<file path="config.mk">
export PLATFORM = ihp-sg13g2
export DESIGN_NAME = e32_fetch
export DESIGN_NICKNAME = d
export VERILOG_FILES = /design/src/rtl/e32_fetch.sv
export SDC_FILE = /design/constraint.sdc
export NUM_CORES = 1
export LEC_CHECK = 0
export BUFFER_PORTS_ARGS = -buffer_cell sg13g2_buf_2
export CAP_MARGIN = 0
export CORE_MARGIN = 25
export CORE_UTILIZATION = 52
export DETAILED_ROUTE_END_ITERATION = 8
export GPL_ROUTABILITY_DRIVEN = 0
export PLACE_DENSITY = 0.78
export SYNTH_ARGS = -nofsm -noshare
export SYNTH_HDL_FRONTEND = slang
export SYNTH_SLANG_ARGS = --single-unit
export TNS_END_PERCENT = 10
</file>
<file path="constraint.sdc">
create_clock -name clk -period 1.4 [get_ports clk]
set_clock_uncertainty 0.15 [all_clocks]
set_input_delay 0.21 -clock clk [delete_from_list [all_inputs] [get_ports clk]]
set_output_delay 0.21 -clock clk [all_outputs]
set_load 0.1 [all_outputs]
</file>
<file path="src/rtl/e32_fetch.sv">
// e32 instruction fetch stage: issues sequential word reads and buffers
// returned instructions with their addresses in a small FIFO for decode.
module e32_fetch #(
  parameter logic [31:0] RESET_PC = 32'h0000_0000,
  parameter int          DEPTH    = 4
) (
  input  logic        clk,
  input  logic        reset,
  input  logic        enable,
  input  logic        redirect,
  input  logic [31:0] redirect_pc,
  output logic [31:0] mem_addr,
  output logic        mem_read,
  input  logic [31:0] mem_data_i,
  output logic        instr_valid,
  input  logic        instr_ready,
  output logic [31:0] instr,
  output logic [31:0] instr_pc
);

  localparam int AW = $clog2(DEPTH);
  localparam int CW = AW + 1;

  typedef enum logic [1:0] {
    BOOT,
    RUN,
    HALT
  } state_t;

  state_t state, state_nx;

  logic [31:0]   fetch_pc;
  logic [31:0]   req_pc;
  logic          inflight;
  logic [AW-1:0] wr_ptr;
  logic [AW-1:0] rd_ptr;
  logic [CW-1:0] count;
  logic [CW:0]   occ;
  logic [31:0]   q_data [DEPTH];
  logic [31:0]   q_pc   [DEPTH];

  logic flush;
  logic push;
  logic pop;
  logic unused_bits;

  assign unused_bits = ^redirect_pc[1:0];

  always_comb begin
    state_nx = state;
    unique case (state)
      BOOT:    state_nx = enable ? RUN : HALT;
      RUN:     if (!enable) state_nx = HALT;
      HALT:    if (enable) state_nx = RUN;
      default: state_nx = BOOT;
    endcase
  end

  // Queue slots reserved by an outstanding read count as occupied.
  assign occ   = {1'b0, count} + {{CW{1'b0}}, inflight};
  assign flush = redirect && (state != BOOT);
  assign push  = inflight && !flush;
  assign pop   = instr_valid && instr_ready && !flush;

  assign mem_read = (state == RUN) && enable && !redirect
                  && (occ < (CW+1)'(DEPTH));
  assign mem_addr    = fetch_pc;
  assign instr_valid = (count != '0);
  assign instr       = q_data[rd_ptr];
  assign instr_pc    = q_pc[rd_ptr];

  always_ff @(posedge clk or negedge reset) begin
    if (!reset) begin
      state    <= BOOT;
      fetch_pc <= RESET_PC;
      req_pc   <= '0;
      inflight <= 1'b0;
      wr_ptr   <= '0;
      rd_ptr   <= '0;
      count    <= '0;
    end else begin
      state    <= state_nx;
      inflight <= mem_read;
      if (mem_read) req_pc <= fetch_pc;
      if (flush) begin
        fetch_pc <= {redirect_pc[31:2], 2'b00};
        wr_ptr   <= '0;
        rd_ptr   <= '0;
        count    <= '0;
      end else begin
        if (mem_read) fetch_pc <= fetch_pc + 32'd4;
        if (push) wr_ptr <= wr_ptr + AW'(1);
        if (pop) rd_ptr <= rd_ptr + AW'(1);
        unique case ({push, pop})
          2'b10:   count <= count + CW'(1);
          2'b01:   count <= count - CW'(1);
          default: count <= count;
        endcase
      end
    end
  end

  always_ff @(posedge clk) begin
    if (push) begin
      q_data[wr_ptr] <= mem_data_i;
      q_pc[wr_ptr]   <= req_pc;
    end
  end

endmodule

</file>
<file path="ihp-sg13g2_excerpts/config.mk">
# From ihp-sg13g2/config.mk (excerpt)
# The design's config.mk overrides what is set with ?=.
export DONT_USE_CELLS += \
sg13g2_lgcp_1 \
sg13g2_sighold \
sg13g2_slgcp_1 \
sg13g2_dfrbp_2
export IO_PLACER_V ?= Metal2
export IO_PLACER_H ?= Metal3
export CORE_MARGIN ?= 17.5
export PLACE_DENSITY ?= 0.65
export MIN_ROUTING_LAYER    ?= Metal2
export MAX_ROUTING_LAYER    ?= Metal5
</file>
<file path="ihp-sg13g2_excerpts/tech.lef">
# From ihp-sg13g2/lef/sg13g2_tech.lef (excerpt)
LAYER Metal1
  TYPE ROUTING ;
  DIRECTION HORIZONTAL ;
  PITCH 0.42 ;
  WIDTH 0.16 ;
END Metal1
LAYER Metal2
  TYPE ROUTING ;
  DIRECTION VERTICAL ;
  PITCH 0.48 ;
  WIDTH 0.20 ;
END Metal2
LAYER Metal3
  TYPE ROUTING ;
  DIRECTION HORIZONTAL ;
  PITCH 0.42 ;
  WIDTH 0.20 ;
END Metal3
LAYER Metal4
  TYPE ROUTING ;
  DIRECTION VERTICAL ;
  PITCH 0.48 ;
  WIDTH 0.20 ;
END Metal4
LAYER Metal5
  TYPE ROUTING ;
  DIRECTION HORIZONTAL ;
  PITCH 0.42 ;
  WIDTH 0.20 ;
END Metal5
# From ihp-sg13g2/lef/sg13g2_stdcell.lef (excerpt)
SITE CoreSite
  CLASS CORE ;
  SIZE 0.48 BY 3.78 ;
END CoreSite
</file>
<file path="ihp-sg13g2_excerpts/setRC.tcl">
# From ihp-sg13g2/setRC.tcl (excerpt)
# kohm/um and pF/um, for estimates until the routed wires are extracted.
set_layer_rc -layer Metal2 -resistance 2.53519E-03 -capacitance 1.69121E-04
set_layer_rc -layer Metal3 -resistance 1.54329E-03 -capacitance 1.82832E-04
set_layer_rc -layer Metal4 -resistance 6.31424E-04 -capacitance 1.66454E-04
set_layer_rc -layer Metal5 -resistance 6.84051E-04 -capacitance 8.57431E-05
set_wire_rc -signal -resistance 2.07259E-03 -capacitance 1.73072E-04
set_wire_rc -clock -resistance 2.48603E-03 -capacitance 1.44812E-04
</file>
<file path="ihp-sg13g2_excerpts/cells.lib">
/* An excerpt, not the whole library; the values are those that the flow read. Cells: for some kinds
   of gate, the type with the most instances after synthesis (run 1). Some cells of the worst setup
   path after layout (run 1) are included. Delay tables are given for some arcs of that path. Where
   several tables fit an arc's edges, the slowest sets its delay; tables that set no delay on this
   path are left out. The other tables are samples, cut to their first index points. Other cells,
   attributes and tables are omitted. */
/* ihp-sg13g2/lib/sg13g2_stdcell_typ_1p20V_25C.lib */
library (sg13g2_stdcell_typ_1p20V_25C) {
  delay_model : table_lookup;
  capacitive_load_unit (1,pf);
  leakage_power_unit : "1pW";
  time_unit : "1ns";
  voltage_unit : "1V";
  input_threshold_pct_fall : 50;
  input_threshold_pct_rise : 50;
  nom_temperature : 25;
  nom_voltage : 1.2;
  output_threshold_pct_fall : 50;
  output_threshold_pct_rise : 50;
  slew_lower_threshold_pct_fall : 20;
  slew_lower_threshold_pct_rise : 20;
  slew_upper_threshold_pct_fall : 80;
  slew_upper_threshold_pct_rise : 80;
  operating_conditions (sg13g2_stdcell_typ_1p20V_25C) {
    process : 1;
    temperature : 25;
    voltage : 1.2;
  }
  lu_table_template (TIMING_DELAY_7x7ds1) {
    variable_1 : input_net_transition;
    variable_2 : total_output_net_capacitance;
  }
  power_lut_template (passive_POWER_7x1ds1) {
    variable_1 : input_transition_time;
  }
  cell (sg13g2_buf_1) {
    area : 7.2576;
    cell_leakage_power : 110.317;
    pin (X) {
      direction : "output";
      function : "A";
      max_capacitance : 0.3;
    }
    pin (A) {
      direction : "input";
      capacitance : 0.00226339;
      rise_capacitance : 0.00229273;
      fall_capacitance : 0.00223405;
    }
  }
  cell (sg13g2_buf_4) {
    area : 14.5152;
    pin (X) {
      direction : "output";
      function : "A";
      max_capacitance : 1.2;
      timing () {
        related_pin : "A";
        timing_sense : positive_unate;
        timing_type : combinational;
        cell_rise (TIMING_DELAY_7x7ds1) {
          index_1 ("0.0186, 0.0966, 0.174, 0.3294, 0.6408, 1.263, 2.5074");
          index_2 ("0.001, 0.0936, 0.156, 0.2592, 0.432, 0.72, 1.2");
          values ( \
            "0.0708627, 0.146472, 0.190494, 0.262318, 0.382614, 0.582578, 0.915767", \
            "0.112562, 0.189354, 0.233147, 0.305124, 0.425221, 0.625319, 0.958699", \
            "0.142069, 0.221334, 0.264958, 0.336668, 0.456993, 0.657009, 0.989728", \
            "0.186016, 0.270647, 0.313167, 0.384914, 0.504516, 0.704125, 1.03711", \
            "0.250398, 0.343617, 0.387176, 0.458528, 0.576566, 0.774763, 1.10751", \
            "0.343592, 0.452729, 0.497676, 0.567669, 0.685707, 0.882699, 1.21466", \
            "0.476174, 0.609273, 0.659483, 0.731131, 0.84833, 1.04444, 1.3752" \
          );
        }
      }
    }
    pin (A) {
      direction : "input";
      capacitance : 0.00370215;
      rise_capacitance : 0.0038592;
      fall_capacitance : 0.00354511;
    }
  }
  cell (sg13g2_dfrbpq_1) {
    area : 48.9888;
    cell_leakage_power : 510.516;
    pin (Q) {
      direction : "output";
      function : "IQ";
      max_capacitance : 0.3;
    }
    pin (CLK) {
      direction : "input";
      capacitance : 0.00276968;
      rise_capacitance : 0.00296935;
      fall_capacitance : 0.00253673;
      internal_power () {
        rise_power (passive_POWER_7x1ds1) {
          index_1 ("0.0186, 0.0966, 0.174");
          values ( \
            "0.0110468, 0.0106605, 0.0106869" \
          );
        }
      }
    }
    pin (D) {
      direction : "input";
      capacitance : 0.00141962;
      rise_capacitance : 0.00140953;
      fall_capacitance : 0.00142972;
    }
    pin (RESET_B) {
      direction : "input";
      capacitance : 0.00508666;
      rise_capacitance : 0.00509659;
      fall_capacitance : 0.00507838;
    }
    ff (IQ,IQN) {
      clear : "RESET_B'";
      clocked_on : "CLK";
      next_state : "D";
    }
  }
  cell (sg13g2_mux2_1) {
    area : 18.144;
    cell_leakage_power : 246.339;
    pin (X) {
      direction : "output";
      function : "(!S*A0)+(S*A1)";
      max_capacitance : 0.3;
    }
    pin (A0) {
      direction : "input";
      capacitance : 0.00278055;
      rise_capacitance : 0.00282301;
      fall_capacitance : 0.00273808;
    }
    pin (A1) {
      direction : "input";
      capacitance : 0.00288461;
      rise_capacitance : 0.0029269;
      fall_capacitance : 0.00284232;
    }
    pin (S) {
      direction : "input";
      capacitance : 0.00505031;
      rise_capacitance : 0.00509659;
      fall_capacitance : 0.00500403;
    }
  }
  cell (sg13g2_mux4_1) {
    area : 38.1024;
    pin (X) {
      direction : "output";
      function : "(A0*(!S0*!S1))+(A1*(S0*!S1))+(A2*(!S0*S1))+(A3*(S0*S1))";
      max_capacitance : 0.3;
      timing () {
        related_pin : "S0";
        timing_sense : negative_unate;
        timing_type : combinational;
        when : "(A2 * !A3 * S1)";
        cell_fall (TIMING_DELAY_7x7ds1) {
          index_1 ("0.0186, 0.0966, 0.174, 0.3294, 0.6408, 1.263, 2.5074");
          index_2 ("0.001, 0.0234, 0.039, 0.0648, 0.108, 0.18, 0.3");
          values ( \
            "0.194835, 0.275779, 0.316005, 0.376246, 0.473544, 0.633285, 0.898353", \
            "0.234428, 0.315231, 0.355565, 0.416041, 0.513167, 0.672991, 0.938279", \
            "0.259685, 0.3404, 0.380296, 0.440952, 0.538142, 0.697789, 0.963171", \
            "0.296848, 0.377372, 0.417106, 0.477745, 0.574825, 0.734406, 0.999884", \
            "0.352369, 0.433161, 0.472763, 0.533236, 0.630368, 0.789764, 1.05485", \
            "0.432988, 0.514317, 0.554269, 0.61458, 0.711835, 0.871289, 1.13639", \
            "0.545097, 0.628162, 0.66899, 0.729649, 0.827378, 0.987331, 1.25271" \
          );
        }
      }
    }
    pin (A0) {
      direction : "input";
      capacitance : 0.0027824;
      rise_capacitance : 0.00282588;
      fall_capacitance : 0.00273892;
    }
    pin (A1) {
      direction : "input";
      capacitance : 0.00275974;
      rise_capacitance : 0.00280055;
      fall_capacitance : 0.00271894;
    }
    pin (A2) {
      direction : "input";
      capacitance : 0.00278105;
      rise_capacitance : 0.0028228;
      fall_capacitance : 0.0027393;
    }
    pin (A3) {
      direction : "input";
      capacitance : 0.00284281;
      rise_capacitance : 0.00288339;
      fall_capacitance : 0.00280222;
    }
    pin (S0) {
      direction : "input";
      capacitance : 0.00824878;
      rise_capacitance : 0.00983066;
      fall_capacitance : 0.0066669;
    }
    pin (S1) {
      direction : "input";
      capacitance : 0.00501805;
      rise_capacitance : 0.0050733;
      fall_capacitance : 0.0049628;
    }
  }
  cell (sg13g2_nand2_1) {
    area : 7.2576;
    cell_leakage_power : 81.2456;
    pin (Y) {
      direction : "output";
      function : "!(A*B)";
      max_capacitance : 0.3;
    }
    pin (A) {
      direction : "input";
      capacitance : 0.00288593;
      rise_capacitance : 0.00292764;
      fall_capacitance : 0.00284422;
    }
    pin (B) {
      direction : "input";
      capacitance : 0.00297812;
      rise_capacitance : 0.00309603;
      fall_capacitance : 0.0028602;
    }
  }
  cell (sg13g2_o21ai_1) {
    area : 9.072;
    cell_leakage_power : 126.64;
    pin (Y) {
      direction : "output";
      function : "!((A1+A2)*B1)";
      max_capacitance : 0.3;
    }
    pin (A1) {
      direction : "input";
      capacitance : 0.00337155;
      rise_capacitance : 0.00346418;
      fall_capacitance : 0.00327892;
    }
    pin (A2) {
      direction : "input";
      capacitance : 0.0033406;
      rise_capacitance : 0.00352754;
      fall_capacitance : 0.00315366;
    }
    pin (B1) {
      direction : "input";
      capacitance : 0.00320963;
      rise_capacitance : 0.00329962;
      fall_capacitance : 0.00311964;
    }
  }
}
</file>
* Yosys cells after proc, flatten, opt, wreduce, memory -nomap -nowiden *
Memory sizes are Yosys's and may differ from the RTL's.
Cells that the tools add are included.

storage, ports and cells
  flip-flop bits (word level) = 74
  memory bits (writable) = 256
  logic and storage cells = 53
  memories kept = 2

memory list
  memory  words  bits a word  read ports  clocked after memory_dff  wr ports  line  RTL
  q_data  4      32           1           0                         1         39    logic [31:0] q_data [DEPTH];
  q_pc    4      32           1           0                         1         40    logic [31:0] q_pc [DEPTH];

operators by class
  add/sub/neg operators = 6
  order comparisons = 1
  equality and inequality tests = 6
  mux-type cells = 14
  reductions and logical operators = 17

operators by type and width
  kind                     number
  $mux W32                 2
  $add A32 B3 Y32 const B  1
  $mux W2                  7
  $reduce_bool A2 Y1       4
  $logic_and A1 B1 Y1      7
  $pmux W2 S3              1
  $pmux W3 S2              1
  $reduce_bool A3 Y1       2
  $add A2 B1 Y2 const B    2
  $add A3 B1 Y4            1
  $eq A2 B1 Y1 const B     2
  $eq A2 B2 Y1 const B     2
  $lt A4 B3 Y1 const B     1
  $ne A2 B2 Y1 const B     2
  $add A3 B1 Y3 const B    1
  $mux W3                  1
  $sub A3 B1 Y3 const B    1
  $logic_not A1 Y1         2
  $logic_not A2 Y1         1
  $mux W1                  2
  $reduce_and A2 Y1        1

* Logic depth before layout (Yosys ltp) *
Gate-level depths: netlist (run 1).

  word-level depth = 7
  gate-level depth with buffers = 10
  depth with buffers taken out = 6

* Least setup slack after synthesis (run 1) *
Ideal clock, no wire load.

  kind = register -> register
  start point = reg fetch_pc[3], in the netlist mem_addr[3]
  end point = reg fetch_pc[27], in the netlist mem_addr[27]
  arrival = 1.539 ns
  path slack = -0.411 ns
  stages on the path, launching flop included = 9
  buffers on the path = 3
  clock period less this slack = 1.811 ns
  path through = dfrbpq_1 buf_8 nand3_1 buf_4 nor4_2 nand4_1 buf_2 nor2_1 mux2_1

on the way
  cells in the longest elaborated chain, start to end = 3

ends and longest elaborated chain
  what                      line  RTL
  start: declaration        32    logic [31:0] fetch_pc;
  start signal: assignment  86    fetch_pc <= {redirect_pc[31:2], 2'b00};
  start signal: assignment  91    if (mem_read) fetch_pc <= fetch_pc + 32'd4;
  $add A32 B3 Y32           91
  $mux W32                  91
  $mux W32                  85    if (flush) begin

Every way passes these cells. The select of a mux whose other input is x is not followed.
A chain may end at the register's enable or synchronous reset.

* Worst setup path after layout (run 1) *
  start point = reg rd_ptr[0]
  end point = out instr[7]

on the way
  cells in the longest elaborated chain, start to end = 1

ends and longest elaborated chain
  what                      line  RTL
  start: declaration        36    logic [AW-1:0] rd_ptr;
  start signal: assignment  93    if (pop) rd_ptr <= rd_ptr + AW'(1);
  $mem_v2 Z4 W32            -
  end: declaration          17    output logic [31:0] instr,

Every way passes these cells.

* The excerpt's cells in the synthesized netlist (run 1) *
cells by type
  cell type         number  area of all instances (um^2)
  dfrbpq_1          318     15578.4
  mux2_1            257     4663.0
  mux4_1            62      2362.3
  nand2_1           61      442.7
  buf_1             55      399.2
  o21ai_1           49      444.5
  buf_4             1       14.5
  other types (25)  220     2125.7
  total             1023    26030.4

* Slew, load and delay along the final worst setup path (run 1) *
With extracted wires. A load is pins plus wire; the timer also models wire resistance, so a delay can differ from the table's value at that load.

start of the path
  kind = register -> output
  clock arrival at the launching flip-flop = 0.2985 ns

arcs
  cell type  pins    edges       wire delay to the input (ns)  input transition (ns)  fanout  output load (pF)  cell delay (ns)  output arrival (ns)
  dfrbpq_2   CLK->Q  rise->rise  0.0000                        0.0255                 2       0.0254            0.2088           0.5073
  buf_4      A->X    rise->rise  0.0002                        0.0630                 5       0.0390            0.1257           0.6332
  buf_8      A->X    rise->rise  0.0006                        0.0548                 8       0.1051            0.1126           0.7464
  mux4_1     S0->X   rise->fall  0.0012                        0.0649                 1       0.0246            0.3019           1.0495
  buf_16     A->X    fall->fall  0.0006                        0.1016                 1       0.1030            0.1193           1.1694

at the end point
  arrival = 1.1715 ns
  data required time = 1.0400 ns
  path slack = -0.1315 ns

==> reports/metrics.yaml, run 1 <==
synth_cells: 1023
postRouteAntennaNets: 0
setup_tns_ns: -6.470
wl_metal3_um: 21390
grt_overflow: 0
p_sw_mw: 9.530
synth_simple_gate_area_share_pct: 6.475
drive_gt1_share_pct: 20.80
wirelength_um: 49580
drtIter0Drc: 471
wl_per_cell_um: 30.70
leakage_nw: 1175
layout_common_cells: "dfrbpq_1, mux2_1, tiehi, buf_2, buf_16"
slew_viol_final: 0
violations: "negative setup slack"
switching_share_pct: 27.13
finalPower_mw: 35.13
synth_cell_types: 32
critPathKind: "flop to output port"
cp_max_fo: 8
postLayoutCoreUtil_pct: 73.61
detail_route.first_pass.iterations: 4
cts_buffer_depth: 3
synth_xor_area_share_pct: 0.4461
hold_viol: 0
vias: 9525
place_hpwl_um: 37170
slowest_delay_ns: 0.30
critPathArrivalTime_ns: 1.17
powerDensity_nw_per_um2: 975.3
slew_headroom_pct: 88.30
grt_max_degree: 9
avgSynthCellArea_sq_um: 25.45
die_y_um: 273.7
fmax_mhz: 653.0
grt_pass1_vias: 10442
synth.area.mux_share_pct: 26.99
rows: 58
diodes: 0
critical-path-top-delay-family: "buffers and inverters"
rr_endpoint: "mem_addr[18]$_DFFE_PN0P_"
worstHoldPathType: "input pin to async pin"
fin_hold_ws_ns: 0.03885
placed_cells: 1501
design_area_sq_um: 36020
finalSetupViolCount: 81
required_ns: 1.04
nets: 1685
path_clk_slew_ns: 0.03
clock-sinks: 318
start_util_pct: 53.20
seq_area_frac_synth_pct: 59.85
ys.warnings.count: 1
grt_pass1_wl_um: 76340
clockRootBuffer: "buf_8"
syn_area_sq_um: 26030
synth_compound_area_share_pct: 2.953
htree_levels: 3
tightestPinTransition_ns: 0.2933
drt-metal2-wl_um: 27160
rsz0062_at_grt: "yes"
path_cells: "buf_4 -> buf_8 -> mux4_1 -> buf_16"
critPathLaunchType: "flop"
layout_commonest_cell: "dfrbpq_1"
grt_antenna_before_repair: 0
synth_comb_area_leader: "multiplexers"
post-route-drc-count: 0
p_int_mw: 25.60
path_buf_inv: 3
vdd_drop_max_mv: 24.63
core_area_sq_um: 48930
cp_slowest_cell: "mux4_1"
grt.total_usage_pct: 8.481
ios: 167
fillers: 1845
clkLatencyLatePin_ns: 0.30
dieArea_sq_um: 74930
reg2reg_from: "mem_addr[15]$_DFFE_PN0P_"
wl_metal4_um: 1027
fin_crit_ns: 1.531
fin_crit_sh_pct: 109.4
port_buffers: 160
dpl_cell_area_sq_um: 32550
r2r_cells: 6
viasPerCell: 5.898
die_x_um: 273.7
post-place-ws_ns: -0.04536
synth-seq-cells: 318
nWellTaps: 0
seqPwrFrac_pct: 42.9
drv_fanout: 0
stdcell_count: 1615
clkPwrFrac_pct: 20.4
numCtsBuffers: 49
area_growth_pct: 38.38
maxCapViolCount: 0
end_kind: "output port"
pwr-share-comb_pct: 36.8
worst_slack_ns: -0.1315
cts_tree: "built"
status: "complete, but fails checks"
regToRegSetupSlack_ns: -0.08
sequential cells by signal (all words and copies together) (netlist names), 2 cells and up:
signal	cells
mem_addr	30
req_pc	30
q_data	128
count	3
rd_ptr	2
state	2
wr_ptr	2
q_pc	120
timing repair:
item	CTS	global route
endpoints found under the hold margin	157	1
pin swaps	2	11
resized for setup	32	29
setup buffers	0	3
endpoints found under the setup margin	104	293
hold buffers	60	1
cloned	0	0
synth_stat cells:
cell type | instances | area [sq um]
xor2_1 | 3 | 43.55
o21ai_1 | 49 | 444.5
nor4_2 | 2 | 43.55
a22oi_1 | 20 | 217.0
buf_4 | 1 | 14.52
tiehi | 1 | 7.258
nor2_2 | 1 | 10.89
or3_1 | 6 | 76.20
nor3_1 | 7 | 63.50
buf_8 | 2 | 47.17
buf_2 | 30 | 272.2
a21o_1 | 2 | 25.40
and2_1 | 8 | 72.58
nand3_1 | 27 | 244.9
nor4_1 | 2 | 21.77
nand2b_1 | 7 | 63.50
dfrbpq_1 | 318 | 15580
mux2_1 | 257 | 4663
a21oi_1 | 9 | 81.65
inv_1 | 20 | 108.9
nand3b_1 | 6 | 76.20
nor2b_1 | 6 | 54.43
and3_1 | 7 | 88.91
buf_1 | 55 | 399.2
nand4_1 | 17 | 185.1
tielo | 1 | 7.258
mux4_1 | 62 | 2362
or4_1 | 2 | 29.03
xnor2_1 | 5 | 72.58
nand2_1 | 61 | 442.7
nor2_1 | 28 | 203.2
or2_1 | 1 | 9.072
metal layers:
layer   GRT usage (%)  share of wire (%)
Metal4         0.3152                2.1
Metal3          13.36                 43
Metal2          21.03                 55
Metal5              0             0.0081
power groups by stage:
| stage | Combinational, mW | Clock (mW) | Sequential, mW |
|---|---|---|---|
| after floorplan | 6.79 | 0 | 15.3 |
| after global placement | 12.5 | 0 | 15.1 |
| after detailed placement | 12.5 | 0 | 15.2 |
| after CTS | 12.9 | 7.23 | 15.1 |
| after global routing | 13.4 | 7.53 | 15.2 |
| final | 12.9 | 7.16 | 15.1 |
final cells by class:
| class | instances | area [sq um] | area share (%) |
|---|---|---|---|
| repair buffers | 380 | 6802 | 18.88 |
| clock buffers | 49 | 2027 | 5.626 |
| multi-input cells | 595 | 9624 | 26.72 |
| flip-flops and latches | 318 | 15620 | 43.37 |
| tie cells | 252 | 1829 | 5.077 |
| inverters | 20 | 110.7 | 0.3073 |
| clock inverters | 1 | 7.258 | 0.02015 |
worst reg2reg max path: stages (launching register included):
cell and delay, ns:
dfrbpq_2 0.21, nand4_1 0.16, nor4_2 0.31, buf_1 0.16
and3_1 0.15, mux2_1 0.18, nand3_1 0.04
worst max path at each step:
stage,cells past startpoint,slack (ns),start,endpoint
2_1_floorplan,8,-0.20,mem_addr[3]$_DFFE_PN0P_,mem_addr[27]$_DFFE_PN0P_
3_3_place_gp,7,-0.01,redirect,q_data[1][24]$_DFFE_PP_
3_5_place_dp,7,-0.05,redirect,q_data[1][28]$_DFFE_PP_
4_1_cts,5,-0.18,rd_ptr[0]$_DFFE_PN0P_,instr[29]
5_1_grt,5,-0.20,rd_ptr[0]$_DFFE_PN0P_,instr_pc[4]
6_report,4,-0.13,rd_ptr[0]$_DFFE_PN0P_,instr[7]
kinds of logic (layout without fill, tap and decap cells):
kind of cell / count (synthesis) / count (layout)
other cells: 2 / 252
buf+inv: 108 / 450
xor+xnor: 8 / 8
compound gates: 80 / 80
mux: 319 / 319
simple gates: 188 / 188
flops: 318 / 318
Note: power is estimated with default switching activity, not from simulation.
==> inputs of run 2 (changes only) <==
--- a/config.mk
+++ b/config.mk
@@ -8,10 +8,11 @@
 export BUFFER_PORTS_ARGS = -buffer_cell sg13g2_buf_2
 export CAP_MARGIN = 0
 export CORE_MARGIN = 25
-export CORE_UTILIZATION = 52
+export CORE_UTILIZATION = 53
+export CTS_BUF_LIST = sg13g2_buf_2
 export DETAILED_ROUTE_END_ITERATION = 8
 export GPL_ROUTABILITY_DRIVEN = 0
-export PLACE_DENSITY = 0.78
+export PLACE_DENSITY = 0.79
 export SYNTH_ARGS = -nofsm -noshare
 export SYNTH_HDL_FRONTEND = slang
 export SYNTH_SLANG_ARGS = --single-unit
==> run 2 against run 1 <==
The flow finishes with violations (max-fanout violations, negative setup slack); sequential power about the same; cell count grew 6.4%; combinational power about the same; non-clock buffer count grew 17; die area is 1.5% lower; largest cell class unchanged; highest routed layer unchanged.
==> reports/metrics.yaml, run 2 (same netlist as run 1, synthesis figures left out) <==
ios: 167  # unchanged
postLayoutCoreUtil_pct: 74.15  # was 73.61%
violations: "max-fanout violations, negative setup slack"  # was negative setup slack
regMostFlops: "q_data"  # unchanged
drive_gt1_share_pct: 24.62  # was 20.80%
wl_metal4_um: 1372  # was 1027 um
grt_overflow: 0  # unchanged
nWellTaps: 0  # unchanged
layout_common_cells: "dfrbpq_1, mux2_1, tiehi, buf_2, buf_16"  # unchanged
clock-sinks: 318  # unchanged
reg_top3: "q_data x128, q_pc x120"  # unchanged
place_hpwl_um: 37560  # was 37170 um
critPathKind: "flop to output port"  # unchanged
numCtsBuffers: 90  # was 49
path_clk_slew_ns: 0.06  # was 0.03 ns
layout_commonest_cell: "dfrbpq_1"  # unchanged
finalSetupViolCount: 141  # was 81
fin_crit_sh_pct: 122.7  # was 109.4%
dpl_cell_area_sq_um: 32530  # was 32550 sq um
die_y_um: 271.6  # was 273.7 um
dieArea_sq_um: 73780  # was 74930 sq um
wirelength_um: 51850  # was 49580 um
slew_viol_final: 0  # unchanged
fin_crit_ns: 1.717  # was 1.531 ns
cp_max_fo: 8  # unchanged
critPathLaunchType: "flop"  # unchanged
rsz0062_at_grt: "yes"  # unchanged
postRouteAntennaNets: 0  # unchanged
worst_slack_ns: -0.3174  # was -0.1315 ns
placed_cells: 1502  # was 1501
cts_buffer_depth: 3  # unchanged
wl_metal3_um: 22040  # was 21390 um
viasPerCell: 5.770  # was 5.898
fmax_mhz: 582.3  # was 653.0 MHz
detail_route.first_pass.iterations: 4  # unchanged
status: "complete, but fails checks"  # unchanged
rr_endpoint: "mem_addr[24]$_DFFE_PN0P_"  # was mem_addr[18]$_DFFE_PN0P_
tightestPinTransition_ns: 0.2977  # was 0.2933 ns
nets: 1743  # was 1685
area_growth_pct: 37.88  # was 38.38%
grt_pass1_wl_um: 78080  # was 76340 um
post-place-ws_ns: -0.07658  # was -0.04536 ns
vias: 9913  # was 9525
grt_max_degree: 17  # was 9
stdcell_count: 1718  # was 1615
wl_per_cell_um: 30.18  # was 30.70 um
design_area_sq_um: 35890  # was 36020 sq um
finalPower_mw: 31.92  # was 35.13 mW
slew_headroom_pct: 88.13  # was 88.30%
grt_pass1_vias: 10751  # was 10442
largest_register_ff_count: 128  # unchanged
required_ns: 1.04  # about the same
cts_tree: "built"  # unchanged
rows: 58  # unchanged
htree_levels: 4  # was 3
die_x_um: 271.6  # was 273.7 um
vdd_drop_max_mv: 9.770  # was 24.63 mV
grt.total_usage_pct: 9.082  # was 8.481%
core_area_sq_um: 48410  # was 48930 sq um
post-route-drc-count: 0  # unchanged
critical_path.endpoint: "instr[12]"  # was instr[7]
drt-metal2-wl_um: 28420  # was 27160 um
start_util_pct: 53.77  # was 53.20%
diodes: 0  # unchanged
grt_antenna_before_repair: 1  # was 0
leakage_nw: 1140  # was 1175 nW
reg2reg_from: "state[0]$_DFFE_PN0P_"  # was mem_addr[15]$_DFFE_PN0P_
drtIter0Drc: 539  # was 471
clockRootBuffer: "buf_2"  # was buf_8
regToRegSetupSlack_ns: -0.14  # was -0.08 ns
port_buffers: 160  # unchanged
maxCapViolCount: 0  # unchanged
clkLatencyLatePin_ns: 0.50  # was 0.30 ns
r2r_cells: 12  # was 6
end_kind: "output port"  # unchanged
worstHoldPathType: "input pin to flop"  # was input pin to async pin
hold_viol: 0  # unchanged
drv_fanout: 1  # was 0
powerDensity_nw_per_um2: 889.2  # was 975.3 nW/um^2
critPathArrivalTime_ns: 1.36  # was 1.17 ns
startpoint: "rd_ptr[0]$_DFFE_PN0P_"  # unchanged
## run 2: changes by cell type in the layout (fill, tap and decap cells not counted), sizes merged
cell,delta
buf,+60
dlygate4sd3,+6
inv,+37
## run 2: per-layer routing
| layer | vias up | track usage [%] | share of wire, % |
|---|---|---|---|
| Metal2 | 4606 | 22.83 | 55 |
| Metal5 | - | 0 | 0.033 |
| Metal3 | 202 | 14.17 | 43 |
| Metal4 | 2 | 0.2291 | 2.6 |
| Metal1 | 5103 | - | - |
## run 2: critical path, cell delays in order (launching register included)
cell	delay, ns
dfrbpq_2	0.24
buf_8	0.12
buf_16	0.09
mux4_1	0.30
buf_16	0.12
## run 2: cell type report
class,count,area [sq um]
clock buffer,98,889.1
clock inverter,38,223.2
fill,1783,12520
inverter,20,112.5
multi-input combinational,595,9640
sequential,318,15630
tie,252,1829
timing repair buffer,397,7570
## run 2: how the worst min path moves through the flow
| stage | from | to | slack, ns | cells after the start |
|---|---|---|---|---|
| global route | redirect | mem_addr[21]$_DFFE_PN0P_ | 0.03 | 7 |
| CTS | redirect | mem_addr[13]$_DFFE_PN0P_ | 0.06 | 5 |
| floorplan | q_pc[2][15]$_DFFE_PP_ | q_pc[2][15]$_DFFE_PP_ | 0.11 | 2 |
| global placement | q_pc[3][15]$_DFFE_PP_ | q_pc[3][15]$_DFFE_PP_ | 0.12 | 2 |
| detailed placement | q_pc[2][15]$_DFFE_PP_ | q_pc[2][15]$_DFFE_PP_ | 0.13 | 2 |
| finish | redirect | mem_addr[21]$_DFFE_PN0P_ | 0.09 | 7 |
## run 2: where the power goes
part	internal (mW)	switching, mW	total, mW
sequential	14.2	0.736	15.0
clock	1.46	2.29	3.76
combinational	6.85	6.33	13.2
## run 2: repair_timing
action / 4_1_cts / 5_1_grt
resized for setup: 89 / 79
setup endpoints to repair: 146 / 309
setup buffers: 12 / 1
cloned: 0 / 0
pin swaps: 7 / 9
hold buffers: 66 / 1
endpoints found under the hold margin: 181 / 1
## run 2: stage by stage
stage / setup TNS, ns / hold slack (ns)
finish: -24.37 / 0.08677
CTS: -28.02 / 0.05845
global route: -41.57 / 0.02907
global placement: -0.4428 / 0.1217
detailed placement: -2.239 / 0.1291
floorplan: -8.604 / 0.1123
==> inputs of run 3 (changes only) <==
--- a/config.mk
+++ b/config.mk
@@ -12,7 +12,9 @@
 export CTS_BUF_LIST = sg13g2_buf_2
 export DETAILED_ROUTE_END_ITERATION = 8
 export GPL_ROUTABILITY_DRIVEN = 0
+export MAX_ROUTING_LAYER = Metal4
 export PLACE_DENSITY = 0.79
+export RECOVER_POWER = 100
 export SYNTH_ARGS = -nofsm -noshare
 export SYNTH_HDL_FRONTEND = slang
 export SYNTH_SLANG_ARGS = --single-unit
==> run 3 against run 2 <==
The flow still finishes with violations (max-fanout violations, negative setup slack); clock power about the same; sequential power about the same; die area unchanged; cell count about the same; flip-flop and latch count unchanged; total power down 0.18%; hold slack better by 0.016 ns; combinational power about the same; first-iteration DRC count down 9.1%; core utilization down 0.27 points; cell area down 0.37%; global-route usage up 3.5 points; largest power group unchanged; highest routed layer is now Metal4.
==> reports/metrics.yaml, run 3 (same netlist as run 1, synthesis figures left out) <==
status: "complete, but fails checks"  # unchanged
violations: "max-fanout violations, negative setup slack"  # unchanged
rsz0062_at_grt: "yes"  # unchanged
clock-sinks: 318  # unchanged
grt_max_degree: 17  # unchanged
postRouteAntennaNets: 0  # unchanged
vdd_drop_max_mv: 9.811  # was 9.770 mV
fin_crit_sh_pct: 122.9  # was 122.7%
die_x_um: 271.6  # unchanged
switching_share_pct: 29.28  # was 29.33%
port_buffers: 160  # unchanged
cts_buffer_depth: 3  # unchanged
critPathKind: "flop to output port"  # unchanged
stdcell_count: 1719  # was 1718
worstHoldPathType: "input pin to flop"  # unchanged
tightestPinTransition_ns: 0.2982  # was 0.2977 ns
fin_crit_ns: 1.720  # was 1.717 ns
required_ns: 1.04  # about the same
critPathLaunchType: "flop"  # unchanged
fmax_mhz: 581.3  # was 582.3 MHz
p_int_mw: 22.53  # was 22.55 mW
clkLatencyLatePin_ns: 0.50  # about the same
startpoint: "rd_ptr[0]$_DFFE_PN0P_"  # unchanged
hold_viol: 0  # unchanged
detail_route.first_pass.iterations: 4  # unchanged
slew_headroom_pct: 88.11  # was 88.13%
dpl_cell_area_sq_um: 32530  # unchanged
clockRootBuffer: "buf_2"  # unchanged
drive_gt1_share_pct: 23.40  # was 24.62%
die_y_um: 271.6  # unchanged
critical_path.most_common_cell: "buf_16"  # unchanged
layout_common_cells: "dfrbpq_1, mux2_1, tiehi, buf_2, buf_16"  # unchanged
start_util_pct: 53.77  # unchanged
reg_top3: "q_data x128, q_pc x120"  # unchanged
cp_slowest_cell: "mux4_1"  # unchanged
leakage_nw: 1142  # was 1140 nW
grt.total_usage_pct: 12.56  # was 9.082%
grt_pass1_wl_um: 78280  # was 78080 um
p_sw_mw: 9.329  # was 9.363 mW
clkPwrFrac_pct: 11.7  # was 11.8%
vias: 9818  # was 9913
finalPower_mw: 31.86  # was 31.92 mW
powerDensity_nw_per_um2: 890.9  # was 889.2 nW/um^2
path_clk_slew_ns: 0.06  # about the same
critPathArrivalTime_ns: 1.36  # about the same
nWellTaps: 0  # unchanged
seqPwrFrac_pct: 47.0  # was 46.9%
htree_levels: 4  # unchanged
grt_pass1_vias: 10828  # was 10751
wirelength_um: 51620  # was 51850 um
numCtsBuffers: 90  # unchanged
slowest_delay_ns: 0.30  # about the same
core_area_sq_um: 48410  # unchanged
critical-path-top-delay-family: "buffers and inverters"  # unchanged
path_cells: "buf_8 -> buf_16 -> mux4_1 -> buf_16"  # unchanged
dieArea_sq_um: 73780  # unchanged
placed_cells: 1502  # unchanged
drtIter0Drc: 490  # was 539
cts_tree: "built"  # unchanged
pwr-share-comb_pct: 41.3  # about the same
nets: 1743  # unchanged
layout_commonest_cell: "dfrbpq_1"  # unchanged
area_growth_pct: 37.37  # was 37.88%
postLayoutCoreUtil_pct: 73.87  # was 74.15%
slew_viol_final: 0  # unchanged
hold_start: "redirect"  # unchanged
regMostFlops: "q_data"  # unchanged
wl_per_cell_um: 30.03  # was 30.18 um
post-route-drc-count: 0  # unchanged
setup_tns_ns: -32.12  # was -24.37 ns
cp_max_fo: 8  # unchanged
ios: 167  # unchanged
reg2reg_from: "state[0]$_DFFE_PN0P_"  # unchanged
rows: 58  # unchanged
grt_overflow: 0  # unchanged
maxCapViolCount: 0  # unchanged
design_area_sq_um: 35760  # was 35890 sq um
largest_register_ff_count: 128  # unchanged
drv_fanout: 1  # unchanged
grt_antenna_before_repair: 1  # unchanged
worst_slack_ns: -0.3202  # was -0.3174 ns
end_kind: "output port"  # unchanged
viasPerCell: 5.711  # was 5.770
place_hpwl_um: 37560  # unchanged
path_buf_inv: 3  # unchanged
finalSetupViolCount: 260  # was 141
## run 3: routing by layer
| layer | global-route usage, % | up-vias | routed length, um |
|---|---|---|---|
| Metal5 | - | - | 0 |
| Metal1 | - | 5103 | - |
| Metal3 | 14.18 | 170 | 22060 |
| Metal4 | 0.1997 | 0 | 1010 |
| Metal2 | 22.87 | 4545 | 28550 |
## run 3: path summary, 6_finish.rpt
path / endpoint / slack [ns] / cells past startpoint
max in group asynchronous: req_pc[16]$_DFFE_PN0P_ / 0.21 / 4
worst max-delay path: instr[12] / -0.32 / 4
worst min-delay path: mem_addr[21]$_DFFE_PN0P_ / 0.10 / 7
worst max register to register: q_data[3][25]$_DFFE_PP_ / -0.18 / 6
worst min register to register: q_pc[2][15]$_DFFE_PP_ / 0.14 / 2
min in group asynchronous: mem_addr[31]$_DFFE_PN0P_ / 0.26 / 2
## run 3: timing repair
action,in CTS,in global routing
resized for setup,89,78
endpoints found under the setup margin,146,307
cloned,0,0
pin swaps,7,11
hold buffers,66,1
setup buffers,12,1
hold endpoints to repair,181,1
## run 3: stage by stage
| stage | setup slack [ns] | hold WS (ns) |
|---|---|---|
| 5_1_grt | -0.4807 | 0.04221 |
| 4_1_cts | -0.3668 | 0.05845 |
| 3_5_place_dp | -0.07658 | 0.1291 |
| 2_1_floorplan | -0.1986 | 0.1123 |
| 6_report | -0.3202 | 0.1025 |
| 3_3_place_gp | -0.03659 | 0.1217 |
## run 3: layout make-up
type	instances	area [sq um]
Sequential cell	318	15620
Timing Repair Buffer	397	7450
Clock buffer	98	889.1
Fill cell	1806	12650
Clock inverter	38	223.2
Inverter	20	110.7
Tie cell	252	1829
Antenna cell	1	5.443
Multi-Input combinational cell	595	9633
## run 3: tightest hold or removal path, stage by stage
cell	delay [ns]
buf_2	0.07
or4_1	0.10
inv_1	0.06
buf_8	0.09
buf_8	0.08
nand3_1	0.04
nand3_1	0.05
## run 3: power by group through the flow
stage | Clock [mW] | Combinational, mW | Sequential, mW
after floorplan | 0 | 6.79 | 15.3
after global placement | 0 | 12.4 | 15.1
after detailed placement | 0 | 12.5 | 15.1
after CTS | 3.75 | 13.0 | 14.9
after global routing | 4.18 | 13.6 | 15.1
final | 3.74 | 13.2 | 15.0
